`config.mk`:
```
export PLATFORM = asap7
export DESIGN_NAME = store_size_seq
export DESIGN_NICKNAME = d
export VERILOG_FILES = /design/src/rtl/store_size_seq_pkg.sv /design/src/rtl/store_size_seq_rd_wait_cnt.sv /design/src/rtl/store_size_seq.sv
export SDC_FILE = /design/constraint.sdc
export NUM_CORES = 1
export LEC_CHECK = 0
export BUFFER_PORTS_ARGS = -buffer_cell BUFx2_ASAP7_75t_R
export CAP_MARGIN = 20
export CELL_PAD_IN_SITES_DETAIL_PLACEMENT = 0
export CELL_PAD_IN_SITES_GLOBAL_PLACEMENT = 1
export CORE_ASPECT_RATIO = 1.1
export CORE_UTILIZATION = 35
export CORNER = BC
export CTS_CLUSTER_DIAMETER = 30
export DETAILED_ROUTE_END_ITERATION = 8
export MAX_ROUTING_LAYER = M5
export PLACE_DENSITY = 0.71
export SYNTH_ARGS = -nofsm -noshare
export SYNTH_HDL_FRONTEND = slang
export SYNTH_SLANG_ARGS = --single-unit
export TNS_END_PERCENT = 10
```
`constraint.sdc`:
```
# times in ps, capacitances in fF
create_clock -name clk -period 170 [get_ports clk]
set_input_delay 25.5 -clock clk [delete_from_list [all_inputs] [get_ports clk]]
set_output_delay 25.5 -clock clk [all_outputs]
set_load 1 [all_outputs]
```
`src/rtl/store_size_seq_pkg.sv`:
```
// Shared definitions for the sub-word store sequencer.
//   - size encodings presented on st_size / ssize_ctrl
//   - sequencer state encoding
//   - width helper for the read-latency wait counter
package store_size_seq_pkg;

   localparam logic [1:0] SZ_WORD = 2'b00;
   localparam logic [1:0] SZ_HALF = 2'b01;
   localparam logic [1:0] SZ_BYTE = 2'b10;

   typedef enum logic [2:0] {
      IDLE  = 3'd0,
      READ  = 3'd1,
      WAIT  = 3'd2,
      WRITE = 3'd3,
      ERR   = 3'd4
   } state_t;

   // Enough bits to hold RD_LAT-1, plus one so RD_LAT=1 still gets a 1-bit counter.
   function automatic int wait_cnt_w(input int lat);
      return $clog2(lat) + 1;
   endfunction

endpackage

```
`src/rtl/store_size_seq_rd_wait_cnt.sv`:
```
// Loadable down-counter used to wait out the memory read latency.
// Ports:
//   clk, rst_n : clock, asynchronous active-low reset
//   load       : load RD_LAT-1 (takes priority over dec)
//   dec        : decrement by one, saturating at zero
//   zero       : counter currently equals zero
module rd_wait_cnt
   import store_size_seq_pkg::*;
#(
   parameter int RD_LAT = 1
) (
   input  logic clk,
   input  logic rst_n,
   input  logic load,
   input  logic dec,
   output logic zero
);

   localparam int CW = wait_cnt_w(RD_LAT);
   localparam logic [CW-1:0] LOAD_VAL = CW'(RD_LAT - 1);

   logic [CW-1:0] cnt;

   always_ff @(posedge clk or negedge rst_n) begin
      if (!rst_n) begin
         cnt <= '0;
      end else if (load) begin
         cnt <= LOAD_VAL;
      end else if (dec && (cnt != '0)) begin
         cnt <= cnt - CW'(1);
      end
   end

   assign zero = (cnt == '0);

endmodule

```
`src/rtl/store_size_seq.sv`:
```
// Multicycle control sequencer for stores. Word stores write directly;
// halfword and byte stores read the word, load it into the MDR and then
// write the merged word. Control only; the datapath carries the data.
// Handshake: a request transfers on the rising edge where st_valid and
// st_ready are both high; st_ready is high only in IDLE, and st_addr /
// st_size are sampled only at that edge.
// Ports:
//   clk, rst_n        : clock, asynchronous active-low reset
//   st_valid/st_ready : request handshake
//   st_addr, st_size  : store address and size (11 behaves as word)
//   st_done           : pulse in the memory write cycle
//   st_err            : pulse when a misaligned halfword is dropped
//   busy              : sequencer is not idle
//   mem_addr          : latched address (0 when idle)
//   mem_rd, mem_wr    : memory strobes
//   mdr_we            : MDR load enable
//   ssize_ctrl        : size select to the store-merge unit
module store_size_seq
   import store_size_seq_pkg::*;
#(
   parameter int AW     = 32,
   parameter int RD_LAT = 1
) (
   input  logic          clk,
   input  logic          rst_n,
   input  logic          st_valid,
   output logic          st_ready,
   input  logic [AW-1:0] st_addr,
   input  logic [1:0]    st_size,
   output logic          st_done,
   output logic          st_err,
   output logic          busy,
   output logic [AW-1:0] mem_addr,
   output logic          mem_rd,
   output logic          mem_wr,
   output logic          mdr_we,
   output logic [1:0]    ssize_ctrl
);

   state_t        state;
   state_t        next_state;
   logic [AW-1:0] addr_q;
   logic [1:0]    size_q;
   logic          accept;
   logic          cnt_load;
   logic          cnt_dec;
   logic          cnt_zero;

   assign accept = st_valid && (state == IDLE);

   rd_wait_cnt #(.RD_LAT(RD_LAT)) u_rd_wait_cnt (
      .clk   (clk),
      .rst_n (rst_n),
      .load  (cnt_load),
      .dec   (cnt_dec),
      .zero  (cnt_zero)
   );

   always_ff @(posedge clk or negedge rst_n) begin
      if (!rst_n) begin
         state  <= IDLE;
         addr_q <= '0;
         size_q <= SZ_WORD;
      end else begin
         state <= next_state;
         if (accept) begin
            addr_q <= st_addr;
            // Fold the reserved code onto word so the merge unit never sees it.
            size_q <= (st_size == 2'b11) ? SZ_WORD : st_size;
         end
      end
   end

   always_comb begin
      next_state = state;
      st_ready   = 1'b0;
      st_done    = 1'b0;
      st_err     = 1'b0;
      mem_rd     = 1'b0;
      mem_wr     = 1'b0;
      mdr_we     = 1'b0;
      cnt_load   = 1'b0;
      cnt_dec    = 1'b0;
      busy       = (state != IDLE);
      mem_addr   = (state != IDLE) ? addr_q : '0;
      ssize_ctrl = (state != IDLE) ? size_q : SZ_WORD;

      case (state)
         IDLE: begin
            st_ready = 1'b1;
            if (st_valid) begin
               if ((st_size == SZ_HALF) && st_addr[0]) begin
                  next_state = ERR;
               end else if ((st_size == SZ_HALF) || (st_size == SZ_BYTE)) begin
                  next_state = READ;
               end else begin
                  next_state = WRITE;
               end
            end
         end
         READ: begin
            mem_rd     = 1'b1;
            cnt_load   = 1'b1;
            next_state = WAIT;
         end
         WAIT: begin
            cnt_dec = 1'b1;
            // Last wait cycle: read data is valid, MDR captures it at this edge.
            if (cnt_zero) begin
               mdr_we     = 1'b1;
               next_state = WRITE;
            end
         end
         WRITE: begin
            mem_wr     = 1'b1;
            st_done    = 1'b1;
            next_state = IDLE;
         end
         ERR: begin
            st_err     = 1'b1;
            next_state = IDLE;
         end
         default: next_state = IDLE;
      endcase
   end

endmodule

```
`asap7_excerpts/config.mk`:
```
# Some lines of asap7/config.mk
# The design's config.mk overrides what is set with ?=.
export DONT_USE_CELLS          = *x1p*_ASAP7* *xp*_ASAP7*
export DONT_USE_CELLS          += SDF* ICG*
export PLACE_DENSITY ?= 0.60
export MIN_ROUTING_LAYER       ?= M2
export MIN_CLK_ROUTING_LAYER   ?= M4
export MAX_ROUTING_LAYER       ?= M7
```
`asap7_excerpts/tech.lef`:
```
# Some lines of asap7/lef/asap7_tech_1x_201209.lef
LAYER M2
  TYPE ROUTING ;
  DIRECTION HORIZONTAL ;
  WIDTH 0.018 ;
  PITCH 0.045 0.036 ;
END M2
LAYER M3
  TYPE ROUTING ;
  DIRECTION VERTICAL ;
  PITCH 0.036 ;
  WIDTH 0.018 ;
END M3
LAYER M4
  TYPE ROUTING ;
  DIRECTION HORIZONTAL ;
  PITCH 0.048 ;
  WIDTH 0.024 ;
END M4
LAYER M5
  TYPE ROUTING ;
  DIRECTION VERTICAL ;
  PITCH 0.048 ;
  WIDTH 0.024 ;
END M5
LAYER M6
  TYPE ROUTING ;
  DIRECTION HORIZONTAL ;
  PITCH 0.064 ;
  WIDTH 0.032 ;
END M6
LAYER M7
  TYPE ROUTING ;
  DIRECTION VERTICAL ;
  PITCH 0.064 ;
  WIDTH 0.032 ;
  TYPE ROUTING ;
  DIRECTION VERTICAL ;
END M7
# Some lines of asap7/lef/asap7sc7p5t_28_R_1x_220121a.lef
SITE asap7sc7p5t
  CLASS CORE ;
  SIZE 0.054 BY 0.270 ;
END asap7sc7p5t
```
`asap7_excerpts/setRC.tcl`:
```
# Some lines of asap7/setRC.tcl
# kohm/um and fF/um, for estimates until the routed wires are extracted.
set_layer_rc -layer M2 -resistance 4.62311E-02 -capacitance 1.84542E-01
set_layer_rc -layer M3 -resistance 3.63251E-02 -capacitance 1.53955E-01
set_layer_rc -layer M4 -resistance 2.03083E-02 -capacitance 1.89434E-01
set_layer_rc -layer M5 -resistance 1.93005E-02 -capacitance 1.71593E-01
set_layer_rc -layer M6 -resistance 1.18619E-02 -capacitance 1.76146E-01
set_layer_rc -layer M7 -resistance 1.25311E-02 -capacitance 1.47030E-01
set_wire_rc -signal -resistance 3.23151E-02 -capacitance 1.73323E-01
set_wire_rc -clock -resistance 5.13971E-02 -capacitance 1.44549E-01
```
`asap7_excerpts/cells.lib`:
```
/* Parts of the Liberty data used for synthesis and timing (excerpt, values as in the source). It
   holds, for a selection of cell families, the type with the most total area after synthesis of the
   first run. It also covers part of the worst setup path after synthesis of the first run. Some of
   that path's arcs have their delay table, in full. Further tables are examples, with their first
   few index points only. All files have the units and conditions of the first. Other cells,
   attributes and tables are omitted. */
/* asap7/lib/NLDM/asap7sc7p5t_AO_RVT_FF_nldm_211120.lib.gz */
library (asap7sc7p5t_AO_RVT_FF_nldm_211120) {
  delay_model : table_lookup;
  capacitive_load_unit (1,ff);
  leakage_power_unit : "1pW";
  time_unit : "1ps";
  voltage_unit : "1V";
  nom_temperature : 0;
  nom_voltage : 0.77;
  operating_conditions (PVT_0P77V_0C) {
    process : 1;
    temperature : 0;
    voltage : 0.77;
  }
  cell (AO21x2_ASAP7_75t_R) {
    area : 0.10206;
    leakage_power () {
      value : 117.924;
    }
    pin (Y) {
      direction : output;
      function : "(A1 * A2) + (B)";
    }
    pin (A1) {
      direction : input;
      capacitance : 0.619635;
    }
    pin (A2) {
      direction : input;
      capacitance : 0.635558;
    }
    pin (B) {
      direction : input;
      capacitance : 0.635811;
    }
  }
}
/* asap7/lib/NLDM/asap7sc7p5t_SIMPLE_RVT_FF_nldm_211120.lib.gz */
library (asap7sc7p5t_SIMPLE_RVT_FF_nldm_250407) {
  lu_table_template (delay_template_7x7) {
    variable_1 : input_net_transition;
    variable_2 : total_output_net_capacitance;
  }
  power_lut_template (power_template_7x7) {
    variable_1 : input_transition_time;
    variable_2 : total_output_net_capacitance;
  }
  cell (AND3x1_ASAP7_75t_R) {
    area : 0.08748;
    pin (Y) {
      direction : output;
      function : "(A * B * C)";
      timing () {
        related_pin : "A";
        timing_sense : positive_unate;
        timing_type : combinational;
        cell_rise (delay_template_7x7) {
          index_1 ("5, 10, 20, 40, 80, 160, 320");
          index_2 ("0.72, 1.44, 2.88, 5.76, 11.52, 23.04, 46.08");
          values ( \
            "16.0344, 18.6404, 23.0903, 31.0843, 46.3355, 76.5464, 136.823", \
            "17.3127, 19.9042, 24.3472, 32.3537, 47.6155, 77.8285, 138.107", \
            "19.8466, 22.4517, 26.9087, 34.9106, 50.1874, 80.3965, 140.697", \
            "23.2598, 25.891, 30.4629, 38.6268, 53.9673, 84.1819, 144.492", \
            "28.0943, 30.7526, 35.2763, 43.4149, 58.9087, 89.3045, 149.595", \
            "34.8629, 37.6854, 42.2992, 50.426, 65.7889, 96.2693, 156.899", \
            "44.3464, 47.5245, 52.4611, 60.7998, 76.2058, 106.644, 167.15" \
          );
        }
      }
    }
    pin (A) {
      direction : input;
      capacitance : 0.653322;
    }
    pin (B) {
      direction : input;
      capacitance : 0.612447;
    }
    pin (C) {
      direction : input;
      capacitance : 0.645417;
    }
  }
  cell (NOR2x1_ASAP7_75t_R) {
    area : 0.08748;
    cell_leakage_power : 45.8729;
    leakage_power () {
      value : 45.8729;
    }
    pin (Y) {
      direction : output;
      function : "(!A * !B)";
      internal_power () {
        related_pin : "B";
        rise_power (power_template_7x7) {
          index_1 ("5, 10, 20");
          index_2 ("0.72, 1.44, 2.88");
          values ( \
            "0.582777, 0.596245, 0.607077", \
            "0.567803, 0.578972, 0.593691", \
            "0.565157, 0.570824, 0.580211" \
          );
        }
      }
    }
    pin (A) {
      direction : input;
      capacitance : 1.08944;
    }
    pin (B) {
      direction : input;
      capacitance : 1.10419;
    }
  }
}
/* asap7/lib/NLDM/asap7sc7p5t_SEQ_RVT_FF_nldm_220123.lib */
library (asap7sc7p5t_SEQ_RVT_FF_nldm_220123) {
  lu_table_template (delay_template_7x7) {
    variable_1 : input_net_transition;
    variable_2 : total_output_net_capacitance;
  }
  power_lut_template (passive_power_template_7x1) {
    variable_1 : input_transition_time;
  }
  cell (DFFASRHQNx1_ASAP7_75t_R) {
    area : 0.37908;
    leakage_power () {
      value : 190.671;
    }
    pin (QN) {
      direction : output;
      function : "IQN";
      timing () {
        related_pin : "CLK";
        timing_sense : non_unate;
        timing_type : rising_edge;
        cell_rise (delay_template_7x7) {
          index_1 ("5, 10, 20, 40, 80, 160, 320");
          index_2 ("0.72, 1.44, 2.88, 5.76, 11.52, 23.04, 46.08");
          values ( \
            "36.9439, 40.4758, 46.3054, 55.9834, 72.4464, 103.23, 163.707", \
            "38.459, 42.001, 47.8334, 57.5094, 74.0094, 104.727, 165.441", \
            "41.1668, 44.7092, 50.5411, 60.2201, 76.7139, 107.432, 168.159", \
            "45.1073, 48.6359, 54.4694, 64.1477, 80.6348, 111.372, 172.001", \
            "50.24, 53.786, 59.6159, 69.2883, 85.7843, 116.456, 177.253", \
            "56.9003, 60.432, 66.263, 75.9417, 92.3965, 123.158, 183.723", \
            "64.9872, 68.507, 74.3301, 83.9773, 100.474, 131.281, 191.669" \
          );
        }
      }
    }
    pin (CLK) {
      direction : input;
      capacitance : 0.503152;
      internal_power () {
        when : "(!D * !RESETN * !SETN * !QN)";
        rise_power (passive_power_template_7x1) {
          index_1 ("5, 10, 20");
          values ( \
            "0.3345, 0.32966, 0.324972" \
          );
        }
      }
    }
    pin (D) {
      direction : input;
      capacitance : 0.623429;
    }
    pin (RESETN) {
      direction : input;
      capacitance : 0.802909;
    }
    pin (SETN) {
      direction : input;
      capacitance : 1.16446;
    }
    ff (IQN,IQNN) {
      clear : "!SETN";
      clocked_on : "CLK";
      next_state : "!D";
      preset : "!RESETN";
    }
  }
}
```
* Cells and area after synthesis of the first run, for the excerpt's cell types *
instances and area
  library cell      count  area (µm²)
  DFFASRHQNx1       38     14.405
  NOR2x1            68     5.949
  AO21x2            33     3.368
  AND3x1            5      0.437
  other types (17)  31     3.543
  all cells         175    27.702

* Worst setup path after synthesis of the first run, arc by arc *
No wires, ideal clock.

launch
  path kind = register -> output
  clock arrival at the launching flip-flop = 0.0 ps

arc by arc
  library cell  arc        edge in and out  slew at the input (ps)  fanout  load (fF)  arc delay (ps)
  DFFASRHQNx1   CLK -> QN  rise -> rise     0.0                     7       4.68       50.8
  AND3x1        A -> Y     rise -> rise     37.7                    1       0.69       22.8
  BUFx3         A -> Y     rise -> rise     9.6                     9       9.10       20.6
  BUFx3         A -> Y     rise -> rise     21.2                    10      11.04      25.4
  NOR2x1        B -> Y     rise -> fall     25.2                    1       1.00       10.5

end of the path
  data arrival time = 130.2 ps
  required time = 144.5 ps
  slack = 14.3 ps

==> results of run 1 <==
## worst max-delay path, cell delays in order (launching register included)
cell         delay [ps]
DFFASRHQNx1          51
AND3x4               32
BUFx12f              19
NOR2x1                9
BUFx3                13
## area by class of cell
| type | count | share of cell area |
|---|---|---|
| multi-input cells | 118 | 0.280 |
| inverters | 5 | 0.00650 |
| repair buffers | 120 | 0.253 |
| tie cells | 38 | 0.0412 |
| clock buffers | 6 | 0.0134 |
| flip-flops and latches | 38 | 0.357 |
| well taps | 68 | 0.0491 |
## flip-flops by register name, indices dropped and copies added (netlist names)
signal	flops
u_rd_wait_cnt.cnt	1
addr_q	32
size_q	2
state	3
## placed cells by master, fill, tap and decap left out, drive strengths merged
cell       synthesis  routed
BUF               13     126
NOR2              68      68
DFFASRHQN         38      38
TIEHI              1      38
AO21              35      35
AND3               5       5
INV                5       5
AND2               2       2
NAND2              1       1
AND4               1       1
XNOR2              1       1
OA211              1       1
NAND3              1       1
OAI21              1       1
OA21               1       1
AOI211             1       1
## logic make-up after synthesis
logic type             count (synthesis)
AND/OR/NAND/NOR                       78
other                                  1
flip-flops                            38
AO/OA/AOI/OAI                         39
XOR/XNOR                               1
buffers and inverters                 18
## routing by layer
metal	vias to the layer above	global-route usage
M2	1037	0.125
M7	-	-
M6	0	-
M1	816	-
M4	44	0.0235
M5	0	0.0307
M3	103	0.117
## synthesized netlist by cell type
library cell and count:
AND4x1 1, OA21x2 1, BUFx4f 1, AO21x1 2, BUFx3 6, AND3x1 5
BUFx12f 4, AND2x2 2, DFFASRHQNx1 38, NAND2x1 1, OAI21x1 1, BUFx2 1
NAND3x1 1, TIEHIx1 1, AO21x2 33, OA211x2 1, XNOR2x2 1, BUFx6f 1
NOR2x1 68, INVx1 5, AOI211x1 1
## power breakdown
part	switching (mW)	internal, mW
Sequential	0.143	0.558
Combinational	0.456	0.709
Clock	0.103	0.0663
Total	0.701	1.33
## final timing paths
kind | from | end | slack (ps)
worst max-delay path | state[1] | mem_addr[11] | -20
min in group asynchronous | rst_n | addr_q[24] | 7
worst min-delay path | st_size[0] | size_q[1] | 5
worst max register to register | state[2] | addr_q[10] | 17
max in group asynchronous | rst_n | addr_q[7] | 137
worst min register to register | u_rd_wait_cnt.cnt | u_rd_wait_cnt.cnt | 37
## timing repair
item | in CTS | in global routing
pin swaps | 1 | 3
setup buffers | 0 | 1
setup endpoints to repair | 41 | 41
resized for setup | 42 | 15
endpoints found under the hold margin | 32 | 0
cloned | 1 | 1
hold buffers | 32 | 0
==> flow_summary.json, run 1 <==
{
  "min_period_ps": 190,
  "multiInputGateArea_sq_um": 11.3,
  "slew_headroom": 0.610,
  "die_x_microns": 10.5,
  "drtAntennaViolNets": 0,
  "synth_top_area_frac": 0.520,
  "portBuffers": 77,
  "ios": 78,
  "fillers": 435,
  "setup_violations": 41,
  "tightest_slew_ps": 125,
  "crit_fanout": 13,
  "wl_m2_microns": 230,
  "grt_pass1_wl_microns": 902,
  "yosys.area.top_type": "DFFASRHQNx1",
  "hold_path_class": "in2reg",
  "hold_viol_final": 0,
  "grt_pass1_vias": 2060,
  "synth_area_leaders": "DFFASRHQNx1 52%, NOR2x1 21%, AO21x2 12%, BUFx12f 3.8%, BUFx3 1.9%",
  "routed_via_density": 5.09,
  "postPlaceCellArea_sq_um": 35.9,
  "violations": "negative setup slack",
  "worstSetupPathType": "reg2out",
  "ys.warnings.count": 1,
  "avgRoutedWirePerCell_microns": 1.42,
  "fin_ws_ps": -20.2,
  "status": "finished with violations",
  "m4_length_microns": 38,
  "rsz0062_at_grt": "true",
  "placed_cells": 352,
  "clk_latency_ps": 38,
  "synthToLayoutAreaGrowth_pct": 45.8,
  "synth-xor-area-share": 0.00579,
  "drc_errors": 0,
  "cts_root_buf": "BUFx2",
  "rows": 34,
  "finalNonFillerCells": 393,
  "skew_ps": 3.96,
  "fin_nets": 363,
  "synth_compound_area_frac": 0.146,
  "postLayoutCoreUtil": 0.522,
  "routed_wl_microns": 560,
  "routed.top_layer": "M5",
  "gp_congestion": 0.527,
  "worstPathArrival_ps": 165,
  "vias": 2000,
  "synth-seq-cells": 38,
  "synth_cells": 175,
  "maxCapViolations": 0,
  "fin_setup_tns_ps": -734,
  "crit_required_ps": 145,
  "synth_area_sq_um": 27.7,
  "path_clk_slew_ps": 25,
  "core_sq_um": 77.3,
  "die-area_sq_um": 119,
  "power.density_nw_per_um2": 50400,
  "end_kind": "output pin",
  "fin_crit_sh": 1.12,
  "static-leakage-power_nw": 19.6,
  "yosysUniqueCellTypes": 21,
  "holdWs_ps": 5.01,
  "slew_violations": 0,
  "dp_hpwl_microns": 392,
  "drt_iter0_drc": 46,
  "critPathLaunchType": "register",
  "synth_comb_area_leader": "simple AND/OR/NAND/NOR gates",
  "synthAdderAreaFrac": 0,
  "register_area_sq_um": 14.4,
  "m3_length_microns": 250,
  "drtPass1Iterations": 2,
  "grt_max_degree": 39,
  "numCtsBuffers": 5,
  "cts_tree": "done",
  "synth_seq_area_share": 0.520,
  "grt_use_total": 0.0782,
  "ff2ff_path_depth": 3,
  "ir_drop_uv": 10100,
  "die_y_microns": 11.3,
  "initial_core_util": 0.358,
  "design_area_sq_um": 40.4,
  "htreeDepth": 2,
  "grt.overflow.total": 0,
  "antennaDiodeCount": 0,
  "yosys.area_share.simple": 0.249,
  "cts.sinks": 38,
  "hold_path_depth": 3,
  "pre_cts_slack_ps": 17.5,
  "drive_gt1_frac": 0.517,
  "cts.path.max_buffers": 2,
  "p_total_mw": 2.03,
  "fmax_ghz": 5.26,
  "syn_area_per_cell_sq_um": 0.158
}
No activity file was read; power rests on OpenSTA's default activity.
==> inputs of run 2 (changes only) <==
SETUP_SLACK_MARGIN = 30.0   (was default)
SYNTH_HIERARCHICAL = 1   (was default)
SYNTH_MINIMUM_KEEP_SIZE = 0   (was default)
==> flow_summary.json, run 2 <==
{
  "r2r_end": "addr_q[18]",
  "core_sq_um": 77.8,
  "die-area_sq_um": 120,
  "tightest_slew_ps": 128,
  "syn_area_per_cell_sq_um": 0.158,
  "setup_violations": 41,
  "power.density_nw_per_um2": 49300,
  "slew_violations": 0,
  "setup.worst_path.end": "mem_addr[11]",
  "r2r_setup_slack_ps": 10,
  "min_period_ps": 189,
  "rows": 34,
  "critPathSlowestCell": "DFFASRHQNx1",
  "final_cell_mix": "100 x BUFx2, 64 x NOR2x1, 38 x DFFASRHQNx1, 38 x TIEHIx1, 33 x AO21x2",
  "routed_wl_microns": 550,
  "synth_commonest_cells": "68 x NOR2x1, 38 x DFFASRHQNx1, 33 x AO21x2, 6 x BUFx3",
  "async_flop_share": 1.00,
  "yosys.area.top_type": "DFFASRHQNx1",
  "synth_cells": 177,
  "numCtsBuffers": 5,
  "maxCapViolations": 0,
  "critPathLaunchType": "register",
  "slowest_delay_ps": 51,
  "slew_headroom": 0.599,
  "largest_register_ffs": 32,
  "violations": "negative setup slack",
  "end_kind": "output pin",
  "crit_path_cell_trace": "AND3x4 -> BUFx6f -> NOR2x1 -> BUFx2",
  "synth_area_leaders": "DFFASRHQNx1 51%, NOR2x1 21%, AO21x2 12%, BUFx12f 3.7%, BUFx3 1.9%",
  "avgRoutedWirePerCell_microns": 1.40,
  "path_clk_slew_ps": 26,
  "clk_latency_ps": 38,
  "crit_required_ps": 145,
  "worstSetupPathType": "reg2out",
  "antennaDiodeCount": 0,
  "skew_ps": 3.54,
  "placed_cells": 352,
  "ff2ff_path_depth": 5,
  "fin_setup_tns_ps": -645,
  "grt_pass1_wl_microns": 906,
  "p_total_mw": 2.00,
  "rsz0062_at_grt": "true",
  "fillers": 452,
  "grt_use_total": 0.0763,
  "dp_hpwl_microns": 384,
  "final_common_cell": "BUFx2",
  "grt_max_degree": 39,
  "yosysUniqueCellTypes": 21,
  "synth_seq_area_share": 0.514,
  "rr_startpoint": "state[2]",
  "synth-seq-cells": 38,
  "fin_nets": 363,
  "crit_fanout": 8,
  "portBuffers": 77,
  "routed_via_density": 5.18,
  "cts.sinks": 38,
  "yosysMostFrequentCell": "NOR2x1",
  "reg_top3": "addr_q (32), state (3), size_q (2)",
  "cts.path.max_buffers": 2,
  "status": "finished with violations",
  "static-leakage-power_nw": 19.5,
  "drive_gt1_frac": 0.534,
  "fin_crit_sh": 1.11,
  "hold_path_class": "in2async",
  "drt_iter0_drc": 36,
  "top_register": "addr_q",
  "grt.overflow.total": 0,
  "ys.warnings.count": 33,
  "die_y_microns": 11.4,
  "cp-startpoint": "state[1]",
  "gp_congestion": 0.527,
  "fmax_ghz": 5.29,
  "finalNonFillerCells": 394,
  "drc_errors": 0,
  "ios": 78,
  "synthToLayoutAreaGrowth_pct": 44.4,
  "cts_root_buf": "BUFx2",
  "synth_area_sq_um": 28.0,
  "vias": 2040,
  "cts_tree": "done",
  "initial_core_util": 0.360,
  "holdWs_ps": 4.06,
  "ir_drop_uv": 8150,
  "hold_viol_final": 0,
  "synthFlopType": "DFFASRHQNx1",
  "fin_ws_ps": -19.0,
  "drtPass1Iterations": 3,
  "die_x_microns": 10.5,
  "drtAntennaViolNets": 0,
  "worstPathArrival_ps": 163,
  "htreeDepth": 2,
  "grt_pass1_vias": 2019,
  "synth_top_area_frac": 0.514
}
run 2: per-stage QoR:
stage | setup WS (ps) | area, sq um | util
2_1_floorplan | 22.4 | 30.4 | -
3_3_place_gp | 21.7 | 36.3 | 0.466
3_5_place_dp | 19.8 | 36.3 | 0.466
4_1_cts | -21.0 | 40.4 | 0.519
5_1_grt | -26.0 | 40.5 | 0.520
6_report | -19.0 | 40.5 | 0.520
run 2: what timing repair did:
action	CTS	global route
hold buffers	32	0
setup buffers	1	0
resized for setup	33	3
endpoints found under the hold margin	32	0
endpoints found under the setup margin	77	77
gates cloned	2	0
pin swaps	37	3
run 2: per-layer routing:
| layer | GRT usage | part of all wire | wire, microns | up-vias |
|---|---|---|---|---|
| M7 | - | 0 | 0 | - |
| M6 | - | 0 | 0 | 0 |
| M5 | 0.0238 | 0.060 | 33 | 0 |
| M4 | 0.0220 | 0.073 | 40 | 39 |
| M3 | 0.105 | 0.42 | 232 | 115 |
| M2 | 0.137 | 0.44 | 244 | 1068 |
| M1 | - | - | - | 818 |
run 2: worst min path at each step:
stage / endpoint / from / slack (ps)
floorplan: addr_q[0] / rst_n / 9
global placement: state[2] / st_addr[0] / 42
detailed placement: state[2] / st_addr[0] / 42
CTS: size_q[1] / st_size[0] / 4
global route: size_q[1] / st_size[0] / 3
finish: addr_q[17] / rst_n / 4
run 2: power by group:
| group | switching [mW] | internal [mW] |
|---|---|---|
| Sequential | 0.149 | 0.558 |
| Clock | 0.108 | 0.0694 |
| Combinational | 0.461 | 0.651 |
| Total | 0.717 | 1.28 |
run 2: worst max-delay path, delay by kind of cell, from the launching register on:
family | cells | cell delay (ps)
buf+inv | 2 | 34
simple gates | 2 | 39
flops | 1 | 51
run 2: kinds of logic (layout without fill, tap and decap cells):
group	Yosys count	in the layout	share of synthesized area
other	2	38	0.00312
AO/OA/AOI/OAI	38	38	0.138
XOR/XNOR	1	1	0.00572
flip-flops	38	38	0.514
buffers and inverters	19	132	0.0812
AND/OR/NAND/NOR	79	79	0.258
run 2: area by class of cell:
class                           count  area (sq um)  share of cell area
Clock buffer                        6         0.539              0.0133
Clock inverter                      1        0.0729             0.00180
Inverter                            5         0.262             0.00648
Multi-Input combinational cell    118          11.7               0.290
Sequential cell                    38          14.4               0.356
Tap cell                           68          1.98              0.0490
Tie cell                           38          1.66              0.0411
Timing Repair Buffer              120          9.81               0.242
==> inputs of run 3 (changes only) <==
ABC_CLOCK_PERIOD_IN_PS = 170   (was default)
REMOVE_ABC_BUFFERS = 1   (was default)
SKIP_LAST_GASP = 1   (was default)
==> flow_summary.json, run 3 (synthesized netlist as in run 2, its figures left out) <==
{
  "status": "finished with violations",
  "ios": 78,
  "design_area_sq_um": 39.7,
  "violations": "negative setup slack",
  "ir_drop_uv": 10200,
  "gp_congestion": 0.547,
  "fin_setup_tns_ps": -776,
  "internal_power_mw": 1.24,
  "drtPass1Iterations": 2,
  "die-area_sq_um": 120,
  "avgRoutedWirePerCell_microns": 1.47,
  "top_register": "addr_q",
  "p_clk_frac": 0.098,
  "cts.sinks": 38,
  "cts_root_buf": "BUFx2",
  "core_sq_um": 77.8,
  "min_period_ps": 192,
  "portBuffers": 77,
  "slew_headroom": 0.613,
  "grt.overflow.total": 0,
  "rows": 34,
  "fmax_ghz": 5.21,
  "maxCapViolations": 0,
  "final_cell_mix": "114 x BUFx2, 68 x NOR2x1, 38 x DFFASRHQNx1, 38 x TIEHIx1, 33 x AO21x2",
  "die_x_microns": 10.5,
  "drt_iter0_drc": 25,
  "crit_required_ps": 145,
  "static-leakage-power_nw": 18.5,
  "p_seq_frac": 0.361,
  "largest_register_ffs": 32,
  "tightest_slew_ps": 124,
  "vias": 2005,
  "grt_pass1_vias": 2138,
  "worstPathArrival_ps": 166,
  "final_common_cell": "BUFx2",
  "p_sw_uw": 708,
  "setup_violations": 41,
  "worstSetupPathType": "reg2out",
  "critPathLaunchType": "register",
  "routed_wl_microns": 581,
  "end_kind": "output pin",
  "slew_violations": 0,
  "postPlaceCellArea_sq_um": 36.0,
  "crit_fanout": 14,
  "ff2ff_path_depth": 4,
  "dp_hpwl_microns": 395,
  "p_total_mw": 1.95,
  "power_frac_comb": 0.541,
  "grt_use_total": 0.0824,
  "skew_ps": 4.04,
  "fin_nets": 363,
  "path_clk_slew_ps": 28,
  "drtAntennaViolNets": 0,
  "htreeDepth": 2,
  "numCtsBuffers": 5,
  "placed_cells": 352,
  "clk_latency_ps": 40,
  "die_y_microns": 11.4,
  "swShare": 0.364,
  "fin_ws_ps": -21.8,
  "drc_errors": 0,
  "initial_core_util": 0.360,
  "holdWs_ps": 3.21,
  "grt_max_degree": 39,
  "power.density_nw_per_um2": 48900,
  "grt_pass1_wl_microns": 951,
  "rsz0062_at_grt": "true",
  "synthToLayoutAreaGrowth_pct": 41.8,
  "routed_via_density": 5.08,
  "drive_gt1_frac": 0.520,
  "finalNonFillerCells": 395,
  "hold_viol_final": 0,
  "cts.path.max_buffers": 2,
  "reg_top3": "addr_q (32), state (3), size_q (2)",
  "hold_path_class": "in2async",
  "antennaDiodeCount": 0,
  "fin_crit_sh": 1.13,
  "cts_tree": "done"
}
[run 3: final timing paths]
| kind | from | endpoint | slack (ps) |
|---|---|---|---|
| worst max register to register | state[2] | addr_q[20] | 9 |
| worst max-delay path | state[1] | mem_addr[27] | -22 |
| worst min register to register | u_rd_wait_cnt/cnt | u_rd_wait_cnt/cnt | 43 |
| max in group asynchronous | rst_n | addr_q[26] | 139 |
| worst min-delay path | rst_n | addr_q[0] | 3 |
| min in group clk | st_size[0] | size_q[1] | 5 |
[run 3: final cells by class]
cell class,count,area (sq um)
clock inverter,2,0.146
timing repair buffer,120,9.37
tie,38,1.66
multi-input combinational,118,11.4
inverter,5,0.233
sequential,38,14.4
clock buffer,6,0.539
fill,465,38.1
tap,68,1.98
[run 3: layer usage]
layer / GRT usage / vias to the layer above / wire [microns]
M6: - / 0 / 0
M7: - / - / 0
M3: 0.131 / 108 / 285
M4: 0.0193 / 48 / 35
M5: 0.0340 / 0 / 45
M1: - / 818 / -
M2: 0.125 / 1031 / 214
[run 3: through the flow]
| step | setup WS, ps | util |
|---|---|---|
| floorplan | -128 | - |
| global placement | 18.4 | 0.463 |
| detailed placement | 17.2 | 0.463 |
| CTS | -21.0 | 0.511 |
| global route | -27.9 | 0.511 |
| finish | -21.8 | 0.511 |
[run 3: worst max-delay path, stage by stage (launching register included)]
cell	delay (ps)
DFFASRHQNx1	53
AND3x4	29
BUFx12f	18
NOR2x1	8
BUFx2	15
[run 3: what timing repair did]
item / CTS / global route
gates resized for setup: 14 / 0
setup buffers: 1 / 0
endpoints found under the setup margin: 75 / 77
gates cloned: 2 / 0
pin swaps: 2 / 0
hold buffers: 32 / 0
endpoints found under the hold margin: 32 / 0
[run 3: power by group through the flow]
stage	clock network (mW)	registers [mW]	logic [mW]
after floorplan	0	0.706	0.693
after global placement	0	0.712	0.989
after detailed placement	0	0.710	0.996
after CTS	0.195	0.703	1.07
after global routing	0.203	0.714	1.11
final	0.190	0.702	1.05
